**config.mk**
```make
export PLATFORM = asap7
export DESIGN_NAME = control_state_machine
export DESIGN_NICKNAME = d
export VERILOG_FILES = /design/src/rtl/control_state_machine.sv
export SDC_FILE = /design/constraint.sdc
export NUM_CORES = 1
export LEC_CHECK = 0
export BUFFER_PORTS_ARGS = -buffer_cell BUFx2_ASAP7_75t_R
export CAP_MARGIN = 20
export CORE_MARGIN = 1
export CORE_UTILIZATION = 55
export CORNER = TC
export CTS_CLUSTER_DIAMETER = 30
export DETAILED_ROUTE_END_ITERATION = 12
export PLACE_DENSITY = 0.81
export SETUP_SLACK_MARGIN = 2.0
export SYNTH_ARGS = -nofsm -noshare
export SYNTH_HDL_FRONTEND = slang
export SYNTH_SLANG_ARGS = --single-unit
export TNS_END_PERCENT = 50
```
**constraint.sdc**
```tcl
# times in ps, capacitances in fF
create_clock -name clk -period 440 [get_ports clk]
set_input_delay 88 -clock clk [delete_from_list [all_inputs] [get_ports clk]]
set_output_delay 88 -clock clk [all_outputs]
set_load 2 [all_outputs]
```
**src/rtl/control_state_machine.sv**
```systemverilog
// Instruction sequencing FSM: walks fetch/decode/execute micro-steps and
// publishes the state word that drives the control-signal decoder.
module control_state_machine #(
    parameter int STATE_WIDTH = 5,
    parameter int COUNT_WIDTH = 16
) (
    input  logic                   clk,
    input  logic                   reset,
    input  logic [15:0]            opcode,
    input  logic                   run,
    output logic [STATE_WIDTH-1:0] state,
    output logic                   halted,
    output logic                   illegal_opcode,
    output logic [COUNT_WIDTH-1:0] instr_count
);

    typedef enum logic [4:0] {
        S_RESET           = 5'd0,
        S_IDLE            = 5'd1,
        S_FETCH_1         = 5'd2,
        S_FETCH_2         = 5'd3,
        S_DECODE          = 5'd4,
        S_ALU_OPERATION   = 5'd5,
        S_ALU_IMMEDIATE   = 5'd6,
        S_STORE_RESULT_1  = 5'd7,
        S_STORE_RESULT_2  = 5'd8,
        S_COPY_REGISTER   = 5'd9,
        S_FETCH_IMMEDIATE = 5'd10,
        S_FETCH_ADDRESS_1 = 5'd11,
        S_FETCH_ADDRESS_2 = 5'd12,
        S_FETCH_MEMORY    = 5'd13,
        S_FETCH_ADDRESS_3 = 5'd14,
        S_FETCH_ADDRESS_4 = 5'd15,
        S_STORE_MEMORY    = 5'd16,
        S_TEMP_FETCH      = 5'd17,
        S_TEMP_STORE      = 5'd18,
        S_LOAD_JUMP_1     = 5'd19,
        S_LOAD_JUMP_2     = 5'd20,
        S_EXECUTE_JUMP    = 5'd21,
        S_HALT            = 5'd22
    } state_t;

    typedef enum logic [3:0] {
        C_ALU_REG,
        C_ALU_IMM,
        C_ALU_MEM,
        C_MOVE,
        C_LOAD_IMM,
        C_LOAD_MEM,
        C_STORE,
        C_JUMP,
        C_NOP,
        C_HALT,
        C_ILLEGAL
    } op_class_t;

    localparam logic [4:0] OP_MULTIPLY = 5'b00110;
    localparam logic [4:0] OP_MOVE     = 5'b10000;
    localparam logic [4:0] OP_LOAD     = 5'b10001;
    localparam logic [4:0] OP_STORE    = 5'b10010;
    localparam logic [4:0] OP_JUMP     = 5'b10011;
    localparam logic [4:0] OP_NOP      = 5'b10100;
    localparam logic [4:0] OP_HALT     = 5'b11111;

    state_t    state_q;
    state_t    state_d;
    state_t    end_state;
    op_class_t op_class;
    logic      is_multiply;
    logic      mem_alu_q;
    logic      mem_alu_d;
    logic      set_illegal;
    logic      unused_opcode_bits;

    assign unused_opcode_bits = ^opcode[8:0];

    always_comb begin
        op_class = C_ILLEGAL;
        if (!opcode[15]) begin
            case (opcode[10:9])
                2'b00:   op_class = C_ALU_REG;
                2'b01:   op_class = C_ALU_IMM;
                2'b10:   op_class = C_ALU_MEM;
                default: op_class = C_ILLEGAL;
            endcase
        end else begin
            case (opcode[15:11])
                OP_MOVE: op_class = C_MOVE;
                OP_LOAD: begin
                    case (opcode[10:9])
                        2'b01:   op_class = C_LOAD_IMM;
                        2'b10:   op_class = C_LOAD_MEM;
                        default: op_class = C_ILLEGAL;
                    endcase
                end
                OP_STORE: op_class = C_STORE;
                OP_JUMP:  op_class = C_JUMP;
                OP_NOP:   op_class = C_NOP;
                OP_HALT:  op_class = C_HALT;
                default:  op_class = C_ILLEGAL;
            endcase
        end
    end

    assign is_multiply = (opcode[15:11] == OP_MULTIPLY);

    // Instruction boundary: run is only looked at here.
    assign end_state = run ? S_FETCH_1 : S_IDLE;

    // ALU-mem and LOAD-mem share the address fetch; mem_alu_q remembers which
    // one was decoded so opcode need not be held stable afterwards.
    always_comb begin
        state_d     = state_q;
        mem_alu_d   = mem_alu_q;
        set_illegal = 1'b0;
        case (state_q)
            S_RESET, S_IDLE:   state_d = end_state;
            S_FETCH_1:         state_d = S_FETCH_2;
            S_FETCH_2:         state_d = S_DECODE;
            S_DECODE: begin
                case (op_class)
                    C_ALU_REG:  state_d = S_ALU_OPERATION;
                    C_ALU_IMM:  state_d = S_ALU_IMMEDIATE;
                    C_ALU_MEM: begin
                        state_d   = S_FETCH_ADDRESS_1;
                        mem_alu_d = 1'b1;
                    end
                    C_MOVE:     state_d = S_COPY_REGISTER;
                    C_LOAD_IMM: state_d = S_FETCH_IMMEDIATE;
                    C_LOAD_MEM: begin
                        state_d   = S_FETCH_ADDRESS_1;
                        mem_alu_d = 1'b0;
                    end
                    C_STORE:    state_d = S_FETCH_ADDRESS_3;
                    C_JUMP:     state_d = S_LOAD_JUMP_1;
                    C_NOP:      state_d = end_state;
                    C_HALT:     state_d = S_HALT;
                    default: begin
                        state_d     = S_HALT;
                        set_illegal = 1'b1;
                    end
                endcase
            end
            S_ALU_OPERATION:   state_d = S_STORE_RESULT_1;
            S_ALU_IMMEDIATE:   state_d = S_STORE_RESULT_1;
            S_STORE_RESULT_1:  state_d = is_multiply ? S_STORE_RESULT_2 : end_state;
            S_STORE_RESULT_2:  state_d = end_state;
            S_COPY_REGISTER:   state_d = end_state;
            S_FETCH_IMMEDIATE: state_d = end_state;
            S_FETCH_ADDRESS_1: state_d = S_FETCH_ADDRESS_2;
            S_FETCH_ADDRESS_2: state_d = mem_alu_q ? S_TEMP_FETCH : S_FETCH_MEMORY;
            S_FETCH_MEMORY:    state_d = end_state;
            S_TEMP_FETCH:      state_d = S_TEMP_STORE;
            S_TEMP_STORE:      state_d = end_state;
            S_FETCH_ADDRESS_3: state_d = S_FETCH_ADDRESS_4;
            S_FETCH_ADDRESS_4: state_d = S_STORE_MEMORY;
            S_STORE_MEMORY:    state_d = end_state;
            S_LOAD_JUMP_1:     state_d = S_LOAD_JUMP_2;
            S_LOAD_JUMP_2:     state_d = S_EXECUTE_JUMP;
            S_EXECUTE_JUMP:    state_d = end_state;
            S_HALT:            state_d = S_HALT;
            default: begin
                state_d     = S_HALT;
                set_illegal = 1'b1;
            end
        endcase
    end

    always_ff @(posedge clk or posedge reset) begin
        if (reset) begin
            state_q        <= S_RESET;
            mem_alu_q      <= 1'b0;
            illegal_opcode <= 1'b0;
            instr_count    <= '0;
        end else begin
            state_q   <= state_d;
            mem_alu_q <= mem_alu_d;
            if (set_illegal) begin
                illegal_opcode <= 1'b1;
            end
            if (state_q == S_FETCH_2) begin
                instr_count <= instr_count + 1'b1;
            end
        end
    end

    assign state  = STATE_WIDTH'(state_q);
    assign halted = (state_q == S_HALT);

endmodule
```
==> results of run 1 <==
## per-layer routing
metal / global-route usage / vias up / wire, µm
M3: 0.162 / 126 / 243
M6: 0 / 0 / 0
M4: 0.0169 / 18 / 48
M1: - / 773 / -
M7: 0 / - / 0
M5: 0.0227 / 0 / 13
M2: 0.172 / 1061 / 171
## worst paths after layout
path	end	slack (ps)
setup reg to reg	instr_count[15]$_DFFE_PP0P_	77
hold / removal	instr_count[15]$_DFFE_PP0P_	64
max in group asynchronous	state[2]$_DFF_PP0_	325
hold reg to reg	instr_count[15]$_DFFE_PP0P_	64
min in group asynchronous	instr_count[7]$_DFFE_PP0P_	79
setup / recovery	instr_count[15]$_DFFE_PP0P_	77
## worst reg2reg max path, stage by stage (launching register included)
cell and delay [ps]:
DFFASRHQNx1 68, OR2x2 32, OR5x1 63, OR4x1 55, OR5x1 64, OR4x1 48
XNOR2x1 14
## power by group through the flow
| stage | logic (µW) | clock network (µW) | registers (µW) |
|---|---|---|---|
| after floorplan | 143 | 0 | 76.2 |
| after global placement | 171 | 0 | 78.3 |
| after detailed placement | 171 | 0 | 78.6 |
| after CTS | 172 | 27.6 | 76.9 |
| after global routing | 180 | 29.2 | 78.0 |
| final | 172 | 27.2 | 76.9 |
## stage by stage
stage | cell area (µm²) | utilization | power (µW) | instances | hold slack [ps]
floorplan | 27.0 | - | 219 | 223 | 58.7
global route | 30.7 | 0.664 | 287 | 303 | 65.6
global placement | 30.4 | 0.657 | 249 | 299 | 65.8
finish | 30.7 | 0.664 | 276 | 303 | 63.9
detailed placement | 30.4 | 0.657 | 250 | 299 | 66.3
CTS | 30.7 | 0.664 | 276 | 303 | 64.6
## state kept, by name, indices dropped and copies added (netlist names)
register / cells
instr_count: 16
state: 5
illegal_opcode: 1
mem_alu_q: 1
## cell usage after synthesis (4+ instances only)
| cell type | number |
|---|---|
| INVx1 | 34 |
| NOR2x1 | 5 |
| BUFx2 | 9 |
| OR4x1 | 8 |
| AND2x2 | 17 |
| NAND2x1 | 9 |
| OR2x2 | 5 |
| OR3x1 | 5 |
| AND3x1 | 7 |
| OA21x2 | 9 |
| OAI21x1 | 6 |
| AOI21x1 | 4 |
| AO21x1 | 10 |
| AO221x1 | 6 |
| AO32x1 | 4 |
| XNOR2x2 | 12 |
| DFFASRHQNx1 | 23 |
## cell type report
type | count | share of cell area
Sequential cell | 23 | 0.284
Inverter | 34 | 0.0484
Timing Repair Buffer | 37 | 0.0902
Tap cell | 50 | 0.0475
Tie cell | 23 | 0.0327
Clock buffer | 4 | 0.00949
Multi-Input combinational cell | 132 | 0.488
## kinds of logic after synthesis
family          Yosys count  share of synthesized area
buf+inv                  45                     0.0889
other cells               1                    0.00168
simple gates             64                      0.229
xor+xnor                 15                     0.0934
compound gates           53                      0.253
flops                    23                      0.334
==> impl_metrics.toml, run 1 <==
[finish]
regArea_um2 = 8.72
fin_nets = 273
drive_gt1_frac = 0.372
layout_common_cells = "BUFx2, INVx1, DFFASRHQNx1, TIEHIx1, AND2x2"
multi_input_area_um2 = 15.0
layout_commonest_cell = "BUFx2"
fill_cells = 252
antenna_cells = 0
synthToLayoutAreaGrowth_pct = 17.8

[critical_path]
path_depth = 6
worst_path_max_delay_cell = "DFFASRHQNx1"
crit_buf_inv = 0
critical_path.cell_chain = "OR2x2 -> OR5x1 -> OR4x1 -> OR5x1 -> OR4x1 -> XNOR2x1"
worstSetupPathType = "reg2reg"
critPathLaunch = "state[0]$_DFF_PP0_"
max_stage_delay_ps = 68
critPathTopFamily = "simple AND/OR/NAND/NOR gates"
crit_required_ps = 471
worstPathArrival_ps = 394
reg2reg_depth = 6
rr_startpoint = "state[0]$_DFF_PP0_"
cp-start-kind = "register"
cp-end-kind = "register"
path_max_fanout = 5

[floorplanning]
io_pins = 42
initial_core_util = 0.563
fp-row-count = 25
fp.coreArea_um2 = 46.3
die_y_um = 8.88
die_w_um = 8.88
dieArea_um2 = 78.9

[power]
switching_share = 0.417
power.leakage_uw = 0.0228
p_switching_uw = 115
internal-power_uw = 161
cellPowerDensity_nw_per_um2 = 8990
p_clk_frac = 0.099
pwr-share-comb = 0.623
seqPwrFrac = 0.278
irDropWorstVdd_v = 0.00230

[synth]
syn-cell-area_um2 = 26.1
syn-instance-count = 201
synthFlopType = "DFFASRHQNx1"
synth.area.top_cells = "DFFASRHQNx1, XNOR2x2, AND2x2"
yosysTopAreaCellShare = 0.334
synth-async-reset-ratio = 1.00
synth_seq_cells = 23
ys_warn_count = 1
yosysSeqAreaShare = 0.334
yosysTopAreaCell = "DFFASRHQNx1"
synth.distinct_cells = 35
syn_area_per_cell_um2 = 0.130

[global_route]
track_usage = 0.0772
grt_max_degree = 24
grt.overflow.total = 0
grt_pass1_vias = 1830
grt_pass1_wl_um = 790

[sta]
setup_violations = 0
period_needed_ps = 363
slew_viol_final = 0
skew_ps = 5.93
relSlewSlack = 0.410
tightest_slew_ps = 189
rsz0062_at_grt = "no"
finalCritPeriodShare = 0.826
hold_violations = 0
fmax_mhz = 2750
fin_ws_ps = 76.7
tns_ps = 0

[drt]
drc = 0
vias_per_cell = 6.53
dr.first_iter.drc_count = 73
finalWirelength_um = 476
wire_per_inst_um = 1.57
vias = 1978
antenna_left = 0
first_pass_iters = 3

[min_path]
min_path_cells = 2
hp-class = "reg2reg"
hp-start = "instr_count[15]$_DFFE_PP0P_"

[clock_network]
clock_sinks = 23
root_buffer = "BUFx2"
postCtsSetupBuffers = 0
cts.repair.resized = 0
cts_buffer_depth = 2
cts_inserted_buffers = 3
cts_tree = "done"
clk_pin_slew_ps = 39
clk_latency_ps = 49
postCtsHoldBufs = 0
htreeDepth = 1

[run]
max_cap_violations = 0

[place]
dpl_worst_slack_ps = 81.2
gp_congestion = 0.539
port_buffers = 32
place_hpwl_um = 379

[outcome]
outcome = "completed"
Power figures use the tool's default switching activity.
==> run 2: changes to the inputs <==
ABC_AREA = 1   (was default)
PLACE_DENSITY = 0.8   (was 0.81)
clock period = 360 ps   (was 440 ps; I/O delays follow)
==> impl_metrics.toml, run 2 <==
[run]
max_cap_violations = 0

[global_route]
grt_max_degree = 24
track_usage = 0.0698
grt_pass1_vias = 1982
grt.overflow.total = 0
grt_pass1_wl_um = 811

[sta]
skew_ps = 5.41
relSlewSlack = 0.407
fmax_mhz = 3070
fin_ws_ps = 34.3
holdWs_ps = 50.7
hold_violations = 0
period_needed_ps = 326
setup_violations = 0
tns_ps = 0
rsz0062_at_grt = "no"
finalCritPeriodShare = 0.905
tightest_slew_ps = 190
slew_viol_final = 0

[place]
placed_cells = 347
gp_congestion = 0.537
place_hpwl_um = 399
dpl_worst_slack_ps = 36.3
port_buffers = 32

[critical_path]
reg2reg_setup_slack_ps = 36
cp-start-kind = "register"
path_max_fanout = 5
crit_required_ps = 288
worstSetupPathType = "reg2out"
max_stage_delay_ps = 108
worst_path_max_delay_cell = "DFFASRHQNx1"
crit_buf_inv = 2
worstPathArrival_ps = 254
critPathTopFamily = "flip-flops"
reg2reg_depth = 7
r2r-end = "instr_count[15]$_DFFE_PP0P_"
cp-end-kind = "output port"
critical_path.cell_chain = "INVx6 -> NOR2x2 -> NAND2x1 -> NOR2x1 -> BUFx2"
rr_startpoint = "state[3]$_DFF_PP0_"

[drt]
antenna_left = 0
dr.first_iter.drc_count = 8
m3_wirelength_um = 240
vias_per_cell = 5.68
drc = 0
wire_per_inst_um = 1.31
vias = 1993
first_pass_iters = 2
m2Wirelength_um = 172
finalWirelength_um = 459
wl_m4_um = 34

[power]
power.total_uw = 109
irDropWorstVdd_v = 0.00146
p_switching_uw = 37.2
internal-power_uw = 71.3
p_clk_frac = 0.395
power.leakage_uw = 0.0286
seqPwrFrac = 0.416
switching_share = 0.343
cellPowerDensity_nw_per_um2 = 3140
pwr-share-comb = 0.188

[finish]
final_cells = 351
layout_common_cells = "INVx1, NOR2x1, BUFx2, NAND2x1"
antenna_cells = 0
fin_nets = 319
fill_cells = 305
largest_reg_flops = 16
synthToLayoutAreaGrowth_pct = 16.1
layout_commonest_cell = "INVx1"
drive_gt1_frac = 0.278
top_register = "instr_count"

[clock_network]
cts.repair.resized = 0
postCtsHoldBufs = 0
htreeDepth = 1
clk_latency_ps = 49
cts_tree = "done"
postCtsSetupBuffers = 0
cts_buffer_depth = 2
clock_sinks = 23
cts_inserted_buffers = 3
clk_pin_slew_ps = 40
root_buffer = "BUFx2"

[synth]
syn-cell-area_um2 = 29.8
synth_most_common_cell = "INVx1"
yosysTopAreaCellShare = 0.293
syn_area_per_cell_um2 = 0.123
synth-async-reset-ratio = 1.00
synth_seq_cells = 23
yosysSeqAreaShare = 0.293
synthFlopType = "DFFASRHQNx1"
yosysTopAreaCell = "DFFASRHQNx1"
ys_warn_count = 1
syn-instance-count = 242
synth.distinct_cells = 33
synth.area.top_cells = "DFFASRHQNx1, NOR2x1, NAND2x1"
synth_commonest_cells = "INVx1, NOR2x1, NAND2x1"

[min_path]
hp-class = "in2reg"
hp-start = "run"
min_path_cells = 4
min_to = "state[0]$_DFF_PP0_"

[floorplanning]
fp-row-count = 26
fp.coreArea_um2 = 51.2
die_w_um = 9.36
dieArea_um2 = 87.6
io_pins = 42
initial_core_util = 0.582
die_y_um = 9.36

[outcome]
outcome = "completed"
## run 2: cells by family after synthesis
family	Yosys count	synth area share
AO/OA/AOI/OAI	33	0.135
XOR/XNOR	13	0.0705
buffers and inverters	54	0.105
flip-flops	23	0.293
other	1	0.00147
AND/OR/NAND/NOR	118	0.396
## run 2: power by group through the flow
stage | Clock (µW) | Sequential [µW] | Combinational (µW)
after detailed placement | 0 | 47.0 | 20.4
after CTS | 43.3 | 45.2 | 20.4
final | 42.9 | 45.2 | 20.4
after global placement | 0 | 47.0 | 20.1
after floorplan | 0 | 47.0 | 16.5
after global routing | 45.4 | 45.2 | 21.7
## run 2: how the worst max path moves through the flow
stage	from	endpoint	slack [ps]	depth (start not counted)
after floorplan	opcode[12]	state[2]$_DFF_PP0_	82	11
after global placement	state[3]$_DFF_PP0_	instr_count[15]$_DFFE_PP0P_	39	7
after detailed placement	state[3]$_DFF_PP0_	instr_count[15]$_DFFE_PP0P_	36	7
after CTS	state[3]$_DFF_PP0_	instr_count[15]$_DFFE_PP0P_	35	7
after global routing	state[3]$_DFF_PP0_	instr_count[15]$_DFFE_PP0P_	22	7
final	state[3]$_DFF_PP0_	halted	34	5
## run 2: worst register-to-register path: cells and delay by family, from the launching register on
kind          cells  stage delay [ps]
simple gates      7              205
flops             1              108
## run 2: metal layers
| metal | share of wire | GRT usage | up-vias |
|---|---|---|---|
| M1 | - | - | 828 |
| M2 | 0.37 | 0.146 | 1068 |
| M3 | 0.52 | 0.152 | 77 |
| M4 | 0.074 | 0.0230 | 20 |
| M5 | 0.026 | 0.0162 | 0 |
| M6 | 0 | 0 | 0 |
| M7 | 0 | 0 | - |
## run 2: layout make-up
type,instances,area [µm²],share of cell area
multi-input combinational,164,17.9,0.518
timing repair buffer,36,2.68,0.0775
sequential,23,8.72,0.252
clock buffer,4,0.423,0.0122
inverter,49,2.33,0.0674
tap,52,1.52,0.0438
tie,23,1.01,0.0291
## run 2: stage by stage
stage,instance area (µm²),util
after detailed placement,34.2,0.668
after global placement,34.2,0.668
after CTS,34.6,0.676
after global routing,34.6,0.676
final,34.6,0.676
after floorplan,30.8,-
==> run 3: changes to the inputs <==
CTS_BUF_LIST = BUFx4_ASAP7_75t_R   (was default)
==> impl_metrics.toml, run 3 (synthesized netlist as in run 2, its figures left out) <==
[critical_path]
worst_path_max_delay_cell = "DFFASRHQNx1"
reg2reg_setup_slack_ps = 38
cp-end-kind = "output port"
reg2reg_depth = 7
path_max_fanout = 5
cp-start-kind = "register"
rr_startpoint = "state[3]$_DFF_PP0_"
worstPathArrival_ps = 254
r2r-end = "instr_count[15]$_DFFE_PP0P_"
worstSetupPathType = "reg2out"
max_stage_delay_ps = 103
critical_path.cell_chain = "INVx6 -> NOR2x2 -> NAND2x1 -> NOR2x1 -> BUFx2"
crit_required_ps = 288

[power]
power.total_uw = 104
power.leakage_uw = 0.0285
p_clk_frac = 0.369
irDropWorstVdd_v = 0.00109
internal-power_uw = 67.2
seqPwrFrac = 0.435
switching_share = 0.356
p_switching_uw = 37.1
pwr-share-comb = 0.196
cellPowerDensity_nw_per_um2 = 3020

[drt]
finalWirelength_um = 458
vias = 1996
dr.first_iter.drc_count = 7
first_pass_iters = 2
wire_per_inst_um = 1.30
vias_per_cell = 5.69
antenna_left = 0
drc = 0

[sta]
fmax_mhz = 3070
rsz0062_at_grt = "no"
tightest_slew_ps = 189
tns_ps = 0
hold_violations = 0
period_needed_ps = 326
finalCritPeriodShare = 0.904
relSlewSlack = 0.409
skew_ps = 3.38
setup_violations = 0
slew_viol_final = 0

[clock_network]
cts_inserted_buffers = 3
htreeDepth = 1
clock_sinks = 23
clk_pin_slew_ps = 26
cts_buffer_depth = 2
postCtsSetupBuffers = 0
postCtsHoldBufs = 0
root_buffer = "BUFx4"
cts.repair.resized = 0
clk_latency_ps = 53
cts_tree = "done"

[floorplanning]
dieArea_um2 = 87.6
io_pins = 42
initial_core_util = 0.582
die_y_um = 9.36
die_w_um = 9.36
fp-row-count = 26
fp.coreArea_um2 = 51.2

[min_path]
min_path_cells = 4
min_to = "state[0]$_DFF_PP0_"
hp-class = "in2reg"
hp-start = "run"

[finish]
layout_common_cells = "INVx1, NOR2x1, NAND2x1, BUFx2"
fill_cells = 304
drive_gt1_frac = 0.278
synthToLayoutAreaGrowth_pct = 15.9
layout_commonest_cell = "INVx1"
fin_util = 0.675
fin_nets = 319
antenna_cells = 0
largest_reg_flops = 16
top_register = "instr_count"

[global_route]
grt.overflow.total = 0
track_usage = 0.0695
grt_pass1_wl_um = 809
grt_max_degree = 24
grt_pass1_vias = 1983

[place]
port_buffers = 32
place_hpwl_um = 399
gp_congestion = 0.537

[outcome]
outcome = "completed"

[run]
max_cap_violations = 0
==> run 3: per-stage QoR <==
| stage | instances | instance area (µm²) | setup slack, ps | hold WS [ps] |
|---|---|---|---|---|
| CTS | 351 | 34.5 | 35.0 | 49.8 |
| floorplan | 264 | 30.8 | 81.6 | 56.1 |
| global placement | 347 | 34.2 | 39.3 | 59.0 |
| finish | 351 | 34.5 | 34.5 | 50.1 |
| global route | 351 | 34.5 | 24.4 | 52.0 |
| detailed placement | 347 | 34.2 | 36.3 | 59.5 |
==> run 3: routing by layer <==
layer	track usage	vias to the layer above	wire [µm]
M1	-	828	-
M2	0.145	1078	173
M3	0.152	70	239
M4	0.0230	20	32
M5	0.0147	0	12
M6	0	0	0
M7	0	-	0
==> run 3: worst max-delay path by stage <==
stage	from	end	slack [ps]	depth (start not counted)
CTS	state[3]$_DFF_PP0_	halted	35	5
detailed placement	state[3]$_DFF_PP0_	instr_count[15]$_DFFE_PP0P_	36	7
global route	state[3]$_DFF_PP0_	instr_count[15]$_DFFE_PP0P_	24	7
global placement	state[3]$_DFF_PP0_	instr_count[15]$_DFFE_PP0P_	39	7
floorplan	opcode[12]	state[2]$_DFF_PP0_	82	11
finish	state[3]$_DFF_PP0_	halted	34	5
==> run 3: critical path, delay by kind of cell, from the launching register on <==
family	cells	cell delay [ps]
flops	1	103
simple gates	3	49
buf+inv	2	46
==> run 3: area by class of cell <==
cell class / instances / area [µm²] / area share
clock buffers: 3 / 0.306 / 0.00886
clock inverters: 1 / 0.0583 / 0.00169
inverters: 49 / 2.33 / 0.0675
multi-input cells: 164 / 17.9 / 0.519
flip-flops and latches: 23 / 8.72 / 0.252
well taps: 52 / 1.52 / 0.0439
tie cells: 23 / 1.01 / 0.0291
repair buffers: 36 / 2.68 / 0.0777
==> run 3: power by group through the flow <==
stage | Combinational [µW] | Clock (µW) | Sequential (µW)
floorplan | 16.5 | 0 | 47.0
CTS | 20.4 | 39.1 | 45.5
global placement | 20.1 | 0 | 47.0
finish | 20.4 | 38.5 | 45.5
detailed placement | 20.4 | 0 | 47.0
global route | 21.7 | 41.1 | 45.4
